### src/rtl/regfile_wb_arb.sv
// regfile_wb_arb: round-robin arbiter in front of the single register-file write port.
// NREQ writeback sources compete through valid/ready handshakes. The winner's address and
// data are registered onto ar3o/r3o/we3o one cycle after the grant.
// A saturating counter records the cycles in which more than one source was waiting.
// Optional feature macro: REGFILE_WB_ARB_FWD_EN. When it is defined, the block adds
// write-to-read forwarding outputs for two decode read ports.
module regfile_wb_arb #(
  parameter int NREQ  = 2,
  parameter int CNT_W = 16
) (
  input  logic                 clk,
  input  logic                 rst,
  input  logic [NREQ-1:0]      req_valid,
  input  logic [5*NREQ-1:0]    req_addr,
  input  logic [32*NREQ-1:0]   req_data,
  output logic [NREQ-1:0]      req_ready,
  input  logic                 wb_hold,
  output logic                 we3o,
  output logic [4:0]           ar3o,
  output logic [31:0]          r3o,
`ifdef REGFILE_WB_ARB_FWD_EN
  input  logic [4:0]           ar1i,
  input  logic [4:0]           ar2i,
  output logic                 fwd1_hit,
  output logic                 fwd2_hit,
  output logic [31:0]          fwd1_data,
  output logic [31:0]          fwd2_data,
`endif
  output logic [CNT_W-1:0]     conf_cnt
);

  localparam int PTR_W = (NREQ > 1) ? $clog2(NREQ) : 1;

  // True when at least two bits of the request vector are set.
  function automatic logic multi_hot(input logic [NREQ-1:0] v);
    return (v & (v - NREQ'(1))) != '0;
  endfunction

  logic [PTR_W-1:0]  rr_ptr_r;
  logic [PTR_W:0]    sum_s;
  logic [PTR_W-1:0]  cand_s;
  logic [PTR_W-1:0]  gidx_s;
  logic [NREQ-1:0]   grant_s;
  logic              found_s;
  logic              xfer_s;
  logic [4:0]        win_addr_s;
  logic [31:0]       win_data_s;
  logic              we3o_r;
  logic [4:0]        ar3o_r;
  logic [31:0]       r3o_r;
  logic [CNT_W-1:0]  conf_cnt_r;

  // Round-robin search: first valid requester at or above rr_ptr, wrapping modulo NREQ.
  always_comb begin
    grant_s = '0;
    gidx_s  = '0;
    found_s = 1'b0;
    sum_s   = '0;
    cand_s  = '0;
    for (int i = 0; i < NREQ; i++) begin
      sum_s = {1'b0, rr_ptr_r} + (PTR_W+1)'(i);
      if (sum_s >= (PTR_W+1)'(NREQ)) begin
        sum_s = sum_s - (PTR_W+1)'(NREQ);
      end else begin
        sum_s = sum_s;
      end
      cand_s = sum_s[PTR_W-1:0];
      if (!found_s && req_valid[cand_s]) begin
        found_s         = 1'b1;
        gidx_s          = cand_s;
        grant_s[cand_s] = 1'b1;
      end else begin
        found_s = found_s;
      end
    end
  end

  // Select the winner's address and data; grant_s is one-hot or zero.
  always_comb begin
    win_addr_s = 5'd0;
    win_data_s = 32'd0;
    for (int k = 0; k < NREQ; k++) begin
      if (grant_s[k]) begin
        win_addr_s = req_addr[5*k +: 5];
        win_data_s = req_data[32*k +: 32];
      end else begin
        win_addr_s = win_addr_s;
      end
    end
  end

  // Grants are suppressed while the port is held or while reset is applied.
  assign xfer_s    = found_s & ~wb_hold & rst;
  assign req_ready = xfer_s ? grant_s : '0;

  // Advance the priority pointer past the requester that just transferred.
  always_ff @(posedge clk or negedge rst) begin
    if (!rst) begin
      rr_ptr_r <= '0;
    end else if (xfer_s) begin
      if (gidx_s == PTR_W'(NREQ-1)) begin
        rr_ptr_r <= '0;
      end else begin
        rr_ptr_r <= gidx_s + PTR_W'(1);
      end
    end else begin
      rr_ptr_r <= rr_ptr_r;
    end
  end

  // Register the write port; an x0 write is accepted but never enabled.
  always_ff @(posedge clk or negedge rst) begin
    if (!rst) begin
      we3o_r <= 1'b0;
      ar3o_r <= 5'd0;
      r3o_r  <= 32'd0;
    end else if (xfer_s) begin
      we3o_r <= (win_addr_s != 5'd0);
      ar3o_r <= win_addr_s;
      r3o_r  <= win_data_s;
    end else begin
      we3o_r <= 1'b0;
      ar3o_r <= ar3o_r;
      r3o_r  <= r3o_r;
    end
  end

  // Count cycles with two or more requesters waiting, saturating at all-ones.
  always_ff @(posedge clk or negedge rst) begin
    if (!rst) begin
      conf_cnt_r <= '0;
    end else if (multi_hot(req_valid) && !wb_hold && (conf_cnt_r != {CNT_W{1'b1}})) begin
      conf_cnt_r <= conf_cnt_r + CNT_W'(1);
    end else begin
      conf_cnt_r <= conf_cnt_r;
    end
  end

  assign we3o     = we3o_r;
  assign ar3o     = ar3o_r;
  assign r3o      = r3o_r;
  assign conf_cnt = conf_cnt_r;

`ifdef REGFILE_WB_ARB_FWD_EN
  // Bypass the write being committed this cycle to the decode read ports.
  assign fwd1_hit  = we3o_r & (ar3o_r == ar1i) & (ar1i != 5'd0);
  assign fwd2_hit  = we3o_r & (ar3o_r == ar2i) & (ar2i != 5'd0);
  assign fwd1_data = fwd1_hit ? r3o_r : 32'd0;
  assign fwd2_data = fwd2_hit ? r3o_r : 32'd0;
`endif

endmodule

### config.mk
export PLATFORM = asap7
export DESIGN_NAME = regfile_wb_arb
export DESIGN_NICKNAME = d
export VERILOG_FILES = /design/src/rtl/regfile_wb_arb.sv
export SDC_FILE = /design/constraint.sdc
export NUM_CORES = 1
export LEC_CHECK = 0
export ABC_AREA = 1
export ABC_CLOCK_PERIOD_IN_PS = 530
export BUFFER_PORTS_ARGS = -buffer_cell BUFx2_ASAP7_75t_R
export CAP_MARGIN = 20
export CORE_MARGIN = 1
export CORE_UTILIZATION = 35
export CORNER = BC
export CTS_BUF_LIST = BUFx16f_ASAP7_75t_R
export DETAILED_ROUTE_END_ITERATION = 10
export GPL_TIMING_DRIVEN = 0
export SETUP_SLACK_MARGIN = 5.0
export SYNTH_ARGS = -nofsm -noshare
export SYNTH_HDL_FRONTEND = slang
export SYNTH_SLANG_ARGS = --single-unit
### constraint.sdc
# times in ps, capacitances in fF
create_clock -name clk -period 530 [get_ports clk]
set_input_delay 53 -clock clk [delete_from_list [all_inputs] [get_ports clk]]
set_output_delay 53 -clock clk [all_outputs]
set_load 5 [all_outputs]
==> results of run 1 <==
-- cell usage after synthesis (4+ instances only) --
library cell,count
INVx1,68
DFFASRHQNx1,55
NOR2x1,55
AO221x1,32
NAND2x1,15
XOR2x2,11
BUFx2,10
OAI21x1,9
AO21x1,8
NAND2x2,5
NOR3x1,5
NAND3x1,4
NOR2x2,4
-- critical path, delay by kind of cell --
kind	cells	cell delay (ps)
buffers and inverters	3	116
AND/OR/NAND/NOR	2	81
-- power by group through the flow --
stage	Clock [uW]	Sequential (uW)	Combinational [uW]
after CTS	151	185	182
final	148	185	180
after global placement	0	187	181
after global routing	155	187	189
after detailed placement	0	187	182
after floorplan	0	184	128
-- registers in the layout, indices dropped and copies added, names as in the netlist --
signal	cells
ar3o	5
we3o	1
conf_cnt	16
rr_ptr_r	1
r3o	32
-- layer usage --
layer | wire length [um] | GRT usage
M7 | 0 | 0
M2 | 364 | 0.1473
M6 | 0 | 0
M4 | 141 | 0.05333
M3 | 412 | 0.1217
M5 | 58 | 0.02976
-- path summary, 6_finish.rpt --
path / end / slack (ps)
setup reg to reg: conf_cnt[8]$_DFFE_PN0P_ / 324
hold reg to reg: conf_cnt[14]$_DFFE_PN0P_ / 42
min in group asynchronous: conf_cnt[1]$_DFFE_PN0P_ / 58
hold / removal: r3o[21]$_DFFE_PN0P_ / 32
setup / recovery: req_ready[0] / 203
max in group asynchronous: ar3o[3]$_DFFE_PN0P_ / 437
-- cells by family after synthesis --
| family | after synthesis |
|---|---|
| other | 1 |
| AND/OR/NAND/NOR | 90 |
| AO/OA/AOI/OAI | 60 |
| buffers and inverters | 83 |
| XOR/XNOR | 12 |
| flip-flops | 55 |
-- through the flow --
step | worst slack, ps | instances
final | 203.3 | 579
after global routing | 192.0 | 579
after CTS | 205.0 | 579
after detailed placement | 206.5 | 571
after global placement | 206.0 | 571
after floorplan | 337.4 | 355
-- layout make-up --
class	count	area, sq um	share of cell area
Buffer	11	0.9914	0.01647
Multi-Input combinational cell	162	18.75	0.3115
Inverter	72	3.222	0.05354
Clock buffer	5	1.604	0.02665
Timing Repair Buffer	134	9.769	0.1623
Tap cell	82	2.391	0.03973
Clock inverter	3	0.2041	0.003391
Sequential cell	55	20.85	0.3464
Tie cell	55	2.406	0.03997
==> impl_metrics.yaml, run 1 <==
outcome:
  outcome: "complete, no violations"
routing:
  vias: 3337
  drc: 0
  ant_nets: 0
  drt_iter0_drc: 150
  avgRoutedWirePerCell_um: 1.686
  viasPerCell: 5.763
  totalWireLength_um: 976
  drt_pre_antenna_iters: 4
clock_network:
  cts_sinks: 55
  worstSkewPairLatency_ps: 32
  path_clk_slew_ps: 13
  cts_buffers: 5
  cts-resized-gates: 0
  cts.hold.buffers_added: 0
  htree_levels: 2
  cts_root_buffer: "BUFx16f"
  post-cts-setup-buffer-count: 0
  cts_tree: "built"
  clock_path_buffers: 2
logic_synthesis:
  synth_comb_area_leader: "simple AND/OR/NAND/NOR gates"
  yosysTopAreaCell: "DFFASRHQNx1"
  netlist_instances: 301
  synthAdderAreaFrac: 0
  synth_compound_gate_area_share: 0.1772
  syn_area_per_cell_sq_um: 0.1457
  synth-async-reset-ratio: 1.000
  synth-seq-cells: 55
  netlist.area_leader.share: 0.4754
  syn_area_sq_um: 43.86
  ys_warn_count: 1
  synth_area_leaders: "DFFASRHQNx1 (48%), NOR2x1 (11%), AO221x1 (11%), INVx1 (6.8%), XOR2x2 (4.0%)"
  synth-simple-area-share: 0.2064
  yosysSeqAreaShare: 0.4754
  synth_cell_type_count: 24
  synth-main-ff-cell: "DFFASRHQNx1"
  yosys.area_share.xor_xnor: 0.04388
grt:
  grt_use_total: 0.07033
  grt_pass1_wl_mm: 1.601
  grt_max_degree: 57
  grt_pass1_vias: 3418
  grt_overflow: 0
placement:
  place_hpwl_um: 786.5
  numPortBuffers: 134
  post_dp_cell_area_sq_um: 58.38
  gp_congestion: 0.5379
floorplanning:
  ioPinCount: 135
  start_util: 0.3561
  rows: 41
  core_sq_um: 123.1
  die_h_um: 13.19
  die_area_sq_um: 174.1
  die_w_um: 13.19
worst_hold_path:
  hold_depth: 2
  hold_class: "primary input to flop"
  min_from: "req_data[21]"
setup_path:
  crit_top_cell: "BUFx2"
  worstPathArrival_ps: 274
  required_ps: 477
  crit_path_top_delay_cell: "BUFx2"
  cp-start-kind: "primary input"
  crit_start: "rst"
  critical_path.max_fanout: 56
  r2r_start: "conf_cnt[0]$_DFFE_PN0P_"
  rr_worst_depth: 7
  cpPeakStageDelay_ps: 61
  crit_type: "primary input to output pin"
  end_kind: "output pin"
  path_cells: "BUFx2, NAND2x1, NOR2x1, BUFx2, BUFx2"
sta:
  hold_slack_ps: 31.96
  hold_viol: 0
  maxSlewViolCount: 0
  skew_ps: 2.056
  rsz0062_at_grt: "false"
  maxSlewHeadroom: 0.3993
  setup_violations: 0
  finalCritPeriodShare: 0.6164
  max_freq_ghz: 3.061
  fin_setup_tns_ps: 0
  fin_crit_ps: 326.7
  tightest_slew_ps: 192.2
power:
  swShare: 0.3635
  fin_total_pwr_uw: 513.0
  intPower_uw: 326.5
  p_clk_frac: 0.289
  switchingPower_uw: 186.5
  combPwrFrac: 0.351
  leakage_uw: 0.02753
  ir_worst_vdd_uv: 4457
  seq_power_share: 0.360
  powerDensity_nw_per_um2: 8524
cells_and_area:
  design_area_sq_um: 60.19
  syn_to_final_growth_pct: 37.23
  final_core_util: 0.4888
  layout_commonest_cell: "BUFx2"
  fillers: 682
  final_cell_mix: "BUFx2 (144), INVx1 (68), NOR2x1 (55), DFFASRHQNx1 (55), TIEHIx1 (55)"
  nNetsFinal: 575
  final_layout_size_suffix_gt1_frac: 0.3662
  antenna_cells: 0
flow_run:
  cap_violations: 0
(Power assumes the default switching activity.)
==> run 2, diff against run 1 <==
--- a/config.mk
+++ b/config.mk
@@ -6,7 +6,7 @@
 export NUM_CORES = 1
 export LEC_CHECK = 0
 export ABC_AREA = 1
-export ABC_CLOCK_PERIOD_IN_PS = 530
+export ABC_CLOCK_PERIOD_IN_PS = 275
 export BUFFER_PORTS_ARGS = -buffer_cell BUFx2_ASAP7_75t_R
 export CAP_MARGIN = 20
 export CORE_MARGIN = 1
==> constraint.sdc (replaced) <==
# times in ps, capacitances in fF
create_clock -name clk -period 275 [get_ports clk]
set_input_delay 27.5 -clock clk [delete_from_list [all_inputs] [get_ports clk]]
set_output_delay 27.5 -clock clk [all_outputs]
set_load 5 [all_outputs]
==> run 2 against run 1 <==
Against the previous run:
- sequential cell count unchanged
- count of clock-buffer cells in the layout unchanged
- die area unchanged
- clock power rose by 93%
- cell count unchanged
- sequential power is 92% higher
- routed wire length unchanged
- highest routed layer unchanged
==> impl_metrics.yaml, run 2 (synthesis results as in run 1) <==
routing:
  vias: 3337
  m3_length_um: 412
  drc: 0
  viasPerCell: 5.763
  totalWireLength_um: 976
  wl_m4_um: 142
  drt_iter0_drc: 150
  drt_pre_antenna_iters: 4
  m2_length_um: 363
  avgRoutedWirePerCell_um: 1.686
  ant_nets: 0
sta:
  hold_viol: 0
  fin_crit_ps: 244.6
  max_freq_ghz: 4.088
  rsz0062_at_grt: "false"
  setup_violations: 0
  maxSlewViolCount: 0
  skew_ps: 2.056
  fin_setup_tns_ps: 0
  maxSlewHeadroom: 0.5654
  tightest_slew_ps: 139.1
  finalCritPeriodShare: 0.8895
grt:
  grt_use_total: 0.07033
  grt_pass1_wl_mm: 1.601
  grt_max_degree: 57
  grt_overflow: 0
  grt_pass1_vias: 3418
clock_network:
  cts_tree: "built"
  htree_levels: 2
  cts_root_buffer: "BUFx16f"
  path_clk_slew_ps: 13
  cts_sinks: 55
  post-cts-setup-buffer-count: 0
  worstSkewPairLatency_ps: 32
  clock_path_buffers: 2
  cts_buffers: 5
floorplanning:
  ioPinCount: 135
  rows: 41
  core_sq_um: 123.1
  die_area_sq_um: 174.1
  die_w_um: 13.19
  start_util: 0.3561
  die_h_um: 13.19
placement:
  numPortBuffers: 134
  placedCellCount: 571
  place_hpwl_um: 786.5
  gp_congestion: 0.5379
power:
  combPwrFrac: 0.351
  p_clk_frac: 0.289
  switchingPower_uw: 359.5
  swShare: 0.3636
  intPower_uw: 629.1
  ir_worst_vdd_uv: 8588
  leakage_uw: 0.02755
  seq_power_share: 0.360
  powerDensity_nw_per_um2: 16420
flow_run:
  cap_violations: 0
cells_and_area:
  syn_to_final_growth_pct: 37.27
  layout_commonest_cell: "BUFx2"
  final_cell_mix: "BUFx2 (143), INVx1 (68), NOR2x1 (55), DFFASRHQNx1 (55), TIEHIx1 (55)"
  largest_reg_flops: 32
  stdcell_count: 579
  final_layout_size_suffix_gt1_frac: 0.3662
  nNetsFinal: 575
  antenna_cells: 0
setup_path:
  cp_top_family: "buffers and inverters"
  crit_start: "rst"
  required_ps: 248
  crit_top_cell: "BUFx2"
  worstPathArrival_ps: 217
  cpPeakStageDelay_ps: 42
  crit_buf_inv: 3
  path_cells: "BUFx3, NAND2x1, NOR2x1, BUFx2, BUFx2"
  end_kind: "output pin"
  r2r_start: "conf_cnt[0]$_DFFE_PN0P_"
  critical_path.max_fanout: 56
  crit_type: "primary input to output pin"
  crit_path_top_delay_cell: "NAND2x1"
  cp-start-kind: "primary input"
worst_hold_path:
  min_from: "req_data[21]"
  hold_class: "primary input to flop"
outcome:
  outcome: "complete, no violations"
## run 2: stage by stage
step	power [uW]	hold WS [ps]	setup slack (ps)	cell area, sq um	utilization
4_1_cts	998.2	6.947	33.82	60.20	0.4889
3_5_place_dp	710.1	42.44	0.5560	58.38	0.4741
2_1_floorplan	601.7	10.60	82.37	46.22	-
5_1_grt	1022	4.935	22.66	60.20	0.4889
3_3_place_gp	708.8	41.87	1.060	58.38	0.4741
6_report	988.6	6.465	30.39	60.20	0.4889
## run 2: worst reg2reg max path, stage delays in order (launching register included)
cell and delay, ps:
DFFASRHQNx1 56, NOR2x2 23, NAND2x2 19, NOR2x2 14
NAND2x2 11, OAI21x1 29, BUFx12f 28, OAI21x1 12
## run 2: area by class of cell
| type | count | area, sq um |
|---|---|---|
| Clock buffer | 5 | 1.604 |
| Buffer | 11 | 0.9914 |
| Timing Repair Buffer | 134 | 9.783 |
| Tap cell | 82 | 2.391 |
| Clock inverter | 3 | 0.2041 |
| Tie cell | 55 | 2.406 |
| Fill cell | 682 | 62.94 |
| Multi-Input combinational cell | 162 | 18.75 |
| Sequential cell | 55 | 20.85 |
| Inverter | 72 | 3.222 |
## run 2: power groups by stage
stage                     clock, uW  sequential [uW]  combinational (uW)
after floorplan                   0              355                 247
after global placement            0              361                 348
after detailed placement          0              360                 350
after CTS                       291              356                 351
after global routing            299              360                 364
final                           285              356                 347
## run 2: metal layers
metal  share of wire  GRT usage
M5             0.059    0.02976
M3              0.42     0.1217
M7                 0          0
M4              0.15    0.05333
M2              0.37     0.1473
M6                 0          0
## run 2: path summary, 6_finish.rpt
path                                             to  cells past startpoint  slack [ps]
setup reg to reg            conf_cnt[8]$_DFFE_PN0P_                      7          69
min in group asynchronous   conf_cnt[1]$_DFFE_PN0P_                      1          14
hold reg to reg            conf_cnt[14]$_DFFE_PN0P_                      1          42
hold / removal                  r3o[21]$_DFFE_PN0P_                      2           6
setup / recovery                       req_ready[0]                      5          30
max in group asynchronous       ar3o[3]$_DFFE_PN0P_                      1         230
## run 2: what timing repair did
| action | 4_1_cts | 5_1_grt |
|---|---|---|
| hold buffers | 0 | 0 |
| endpoints found under the setup margin | 2 | 0 |
| gates resized for setup | 1 | 0 |
==> run 3, diff against run 2 <==
--- a/config.mk
+++ b/config.mk
@@ -6,7 +6,7 @@
 export NUM_CORES = 1
 export LEC_CHECK = 0
 export ABC_AREA = 1
-export ABC_CLOCK_PERIOD_IN_PS = 275
+export ABC_CLOCK_PERIOD_IN_PS = 196
 export BUFFER_PORTS_ARGS = -buffer_cell BUFx2_ASAP7_75t_R
 export CAP_MARGIN = 20
 export CORE_MARGIN = 1
==> constraint.sdc (replaced) <==
# times in ps, capacitances in fF
create_clock -name clk -period 196 [get_ports clk]
set_input_delay 19.6 -clock clk [delete_from_list [all_inputs] [get_ports clk]]
set_output_delay 19.6 -clock clk [all_outputs]
set_load 5 [all_outputs]
==> run 3 against run 2 <==
Against the previous run:
- the flow now finishes with violations (negative hold slack)
- non-clock buffer count grew 45
- worst setup slack worse by 20 ps
- core utilization is 3.3 points higher
- hold slack worse by 6.7 ps
- first-iteration DRC count shrank 18%
- cell count is 7.8% higher
- final area grew 6.7%
- sequential share of layout area decreased by 2.2 points
- register-to-register slack got worse by 58 ps
- die area unchanged
- global-route usage about the same
==> impl_metrics.yaml, run 3 (synthesis results as in run 1) <==
routing:
  drt_pre_antenna_iters: 4
  drt_iter0_drc: 123
  vias: 3530
  totalWireLength_um: 999
  viasPerCell: 5.657
  drc: 0
  ant_nets: 0
  avgRoutedWirePerCell_um: 1.601
cells_and_area:
  layout_commonest_cell: "BUFx2"
  stdcell_count: 624
  final_cell_mix: "BUFx2 (172), INVx1 (67), DFFASRHQNx1 (55), TIEHIx1 (55), NOR2x1 (53)"
  nNetsFinal: 620
  antenna_cells: 0
  final_layout_size_suffix_gt1_frac: 0.4317
  largest_reg_flops: 32
  syn_to_final_growth_pct: 46.41
worst_hold_path:
  holdPathEnd: "r3o[24]$_DFFE_PN0P_"
  hold_class: "primary input to flop"
  min_from: "req_data[24]"
  hold_depth: 2
placement:
  gp_congestion: 0.5429
  place_hpwl_um: 770.6
  placedCellCount: 571
  numPortBuffers: 134
grt:
  grt_use_total: 0.06988
  grt_pass1_vias: 3444
  grt_max_degree: 57
  grt_pass1_wl_mm: 1.585
  grt_overflow: 0
setup_path:
  path_cells: "INVx3, NAND2x1, NOR2x1, INVx1, NOR2x1, INVx2, NOR2x1, XOR2x2"
  cp-start-kind: "flop"
  required_ps: 214
  crit_top_cell: "NOR2x1"
  crit_type: "flop to flop"
  rrSetupSlack_ps: 11
  r2r_start: "conf_cnt[10]$_DFFE_PN0P_"
  rr_worst_depth: 8
  end_kind: "flop"
  crit_start: "conf_cnt[10]$_DFFE_PN0P_"
  crit_path_top_delay_cell: "DFFASRHQNx1"
  critical_path.max_fanout: 3
  cpPeakStageDelay_ps: 49
  cp_top_family: "simple AND/OR/NAND/NOR gates"
  reg2reg_to: "conf_cnt[12]$_DFFE_PN0P_"
  crit_buf_inv: 3
  worstPathArrival_ps: 203
clock_network:
  clock_path_buffers: 2
  path_clk_slew_ps: 13
  cts_root_buffer: "BUFx16f"
  worstSkewPairLatency_ps: 32
  cts_sinks: 55
  cts_buffers: 5
  htree_levels: 2
  cts_tree: "built"
sta:
  maxSlewHeadroom: 0.6112
  finalCritPeriodShare: 0.9461
  hold_viol: 1
  fin_setup_tns_ps: 0
  rsz0062_at_grt: "true"
  skew_ps: 2.118
  max_freq_ghz: 5.392
  hold_slack_ps: -0.2516
  fin_crit_ps: 185.4
  maxSlewViolCount: 0
  setup_violations: 0
  tightest_slew_ps: 124.4
power:
  p_clk_frac: 0.283
  swShare: 0.3656
  ir_worst_vdd_uv: 13080
  intPower_uw: 913.9
  combPwrFrac: 0.371
  seq_power_share: 0.346
  leakage_uw: 0.03075
  switchingPower_uw: 526.7
  powerDensity_nw_per_um2: 22440
outcome:
  violations: "negative hold slack"
  outcome: "complete, but fails checks"
floorplanning:
  die_h_um: 13.19
  start_util: 0.3561
  rows: 41
  ioPinCount: 135
  die_w_um: 13.19
  die_area_sq_um: 174.1
  core_sq_um: 123.1
flow_run:
  cap_violations: 0
==> run 3: cell types whose count changed in the layout (fill, tap and decap cells not counted), moves of 2 or more <==
| cell | before | now |
|---|---|---|
| NOR2x1 | 55 | 53 |
| BUFx2 | 143 | 172 |
| NAND2x1 | 15 | 13 |
| NOR2x2 | 4 | 6 |
| BUFx3 | 1 | 15 |
| NAND2x2 | 5 | 7 |
==> run 3: how the worst max path moves through the flow <==
stage | to | slack [ps] | depth (start not counted)
global route | conf_cnt[12]$_DFFE_PN0P_ | 3 | 8
CTS | req_ready[0] | 3 | 5
floorplan | conf_cnt[10]$_DFFE_PN0P_ | 7 | 7
detailed placement | r3o[16]$_DFFE_PN0P_ | -68 | 6
global placement | r3o[16]$_DFFE_PN0P_ | -68 | 6
finish | conf_cnt[12]$_DFFE_PN0P_ | 11 | 8
==> run 3: area by class of cell <==
class                      count  area [sq um]
buffer                        11         1.079
multi-input combinational    162         19.13
tie                           55         2.406
inverter                      72         3.237
fill                         649         58.93
clock inverter                 3        0.2333
sequential                    55         20.85
timing repair buffer         179         13.28
clock buffer                   5         1.604
tap                           82         2.391
==> run 3: layer usage <==
layer | share of wire | wire length [um] | up-vias | GRT usage
M2 | 0.36 | 356 | 1825 | 0.1452
M5 | 0.064 | 64 | 0 | 0.02999
M1 | - | - | 1381 | -
M7 | 0 | 0 | - | 0
M4 | 0.14 | 136 | 75 | 0.04904
M6 | 0 | 0 | 0 | 0
M3 | 0.44 | 442 | 249 | 0.1247
==> run 3: what timing repair did <==
action	4_1_cts	5_1_grt
hold buffers	13	19
setup buffers	6	6
cloned	0	1
pin swaps	2	4
endpoints found under the setup margin	51	12
endpoints found under the hold margin	13	15
gates resized for setup	8	5
==> run 3: power groups by stage <==
stage | registers [uW] | logic, uW | clock network (uW)
floorplan | 498 | 346 | 0
global placement | 506 | 488 | 0
detailed placement | 505 | 491 | 0
CTS | 497 | 514 | 415
global route | 503 | 558 | 426
finish | 498 | 534 | 408
==> run 3: worst register-to-register path, stage by stage (launching register included) <==
cell and delay (ps):
DFFASRHQNx1 49, INVx3 11, NAND2x1 13, NOR2x1 12, INVx1 17, NOR2x1 19
INVx2 14, NOR2x1 12, XOR2x2 25
==> run 3: per-stage QoR <==
stage	util	instance area, sq um	total power (uW)	worst slack (ps)	hold slack, ps
CTS	0.5037	62.02	1426	2.695	0.09687
floorplan	-	46.23	844.2	6.969	2.697
global placement	0.4742	58.39	994.0	-67.78	35.79
detailed placement	0.4742	58.39	996.3	-67.85	35.87
finish	0.5214	64.21	1441	10.55	-0.2516
global route	0.5214	64.21	1487	2.668	0.01899
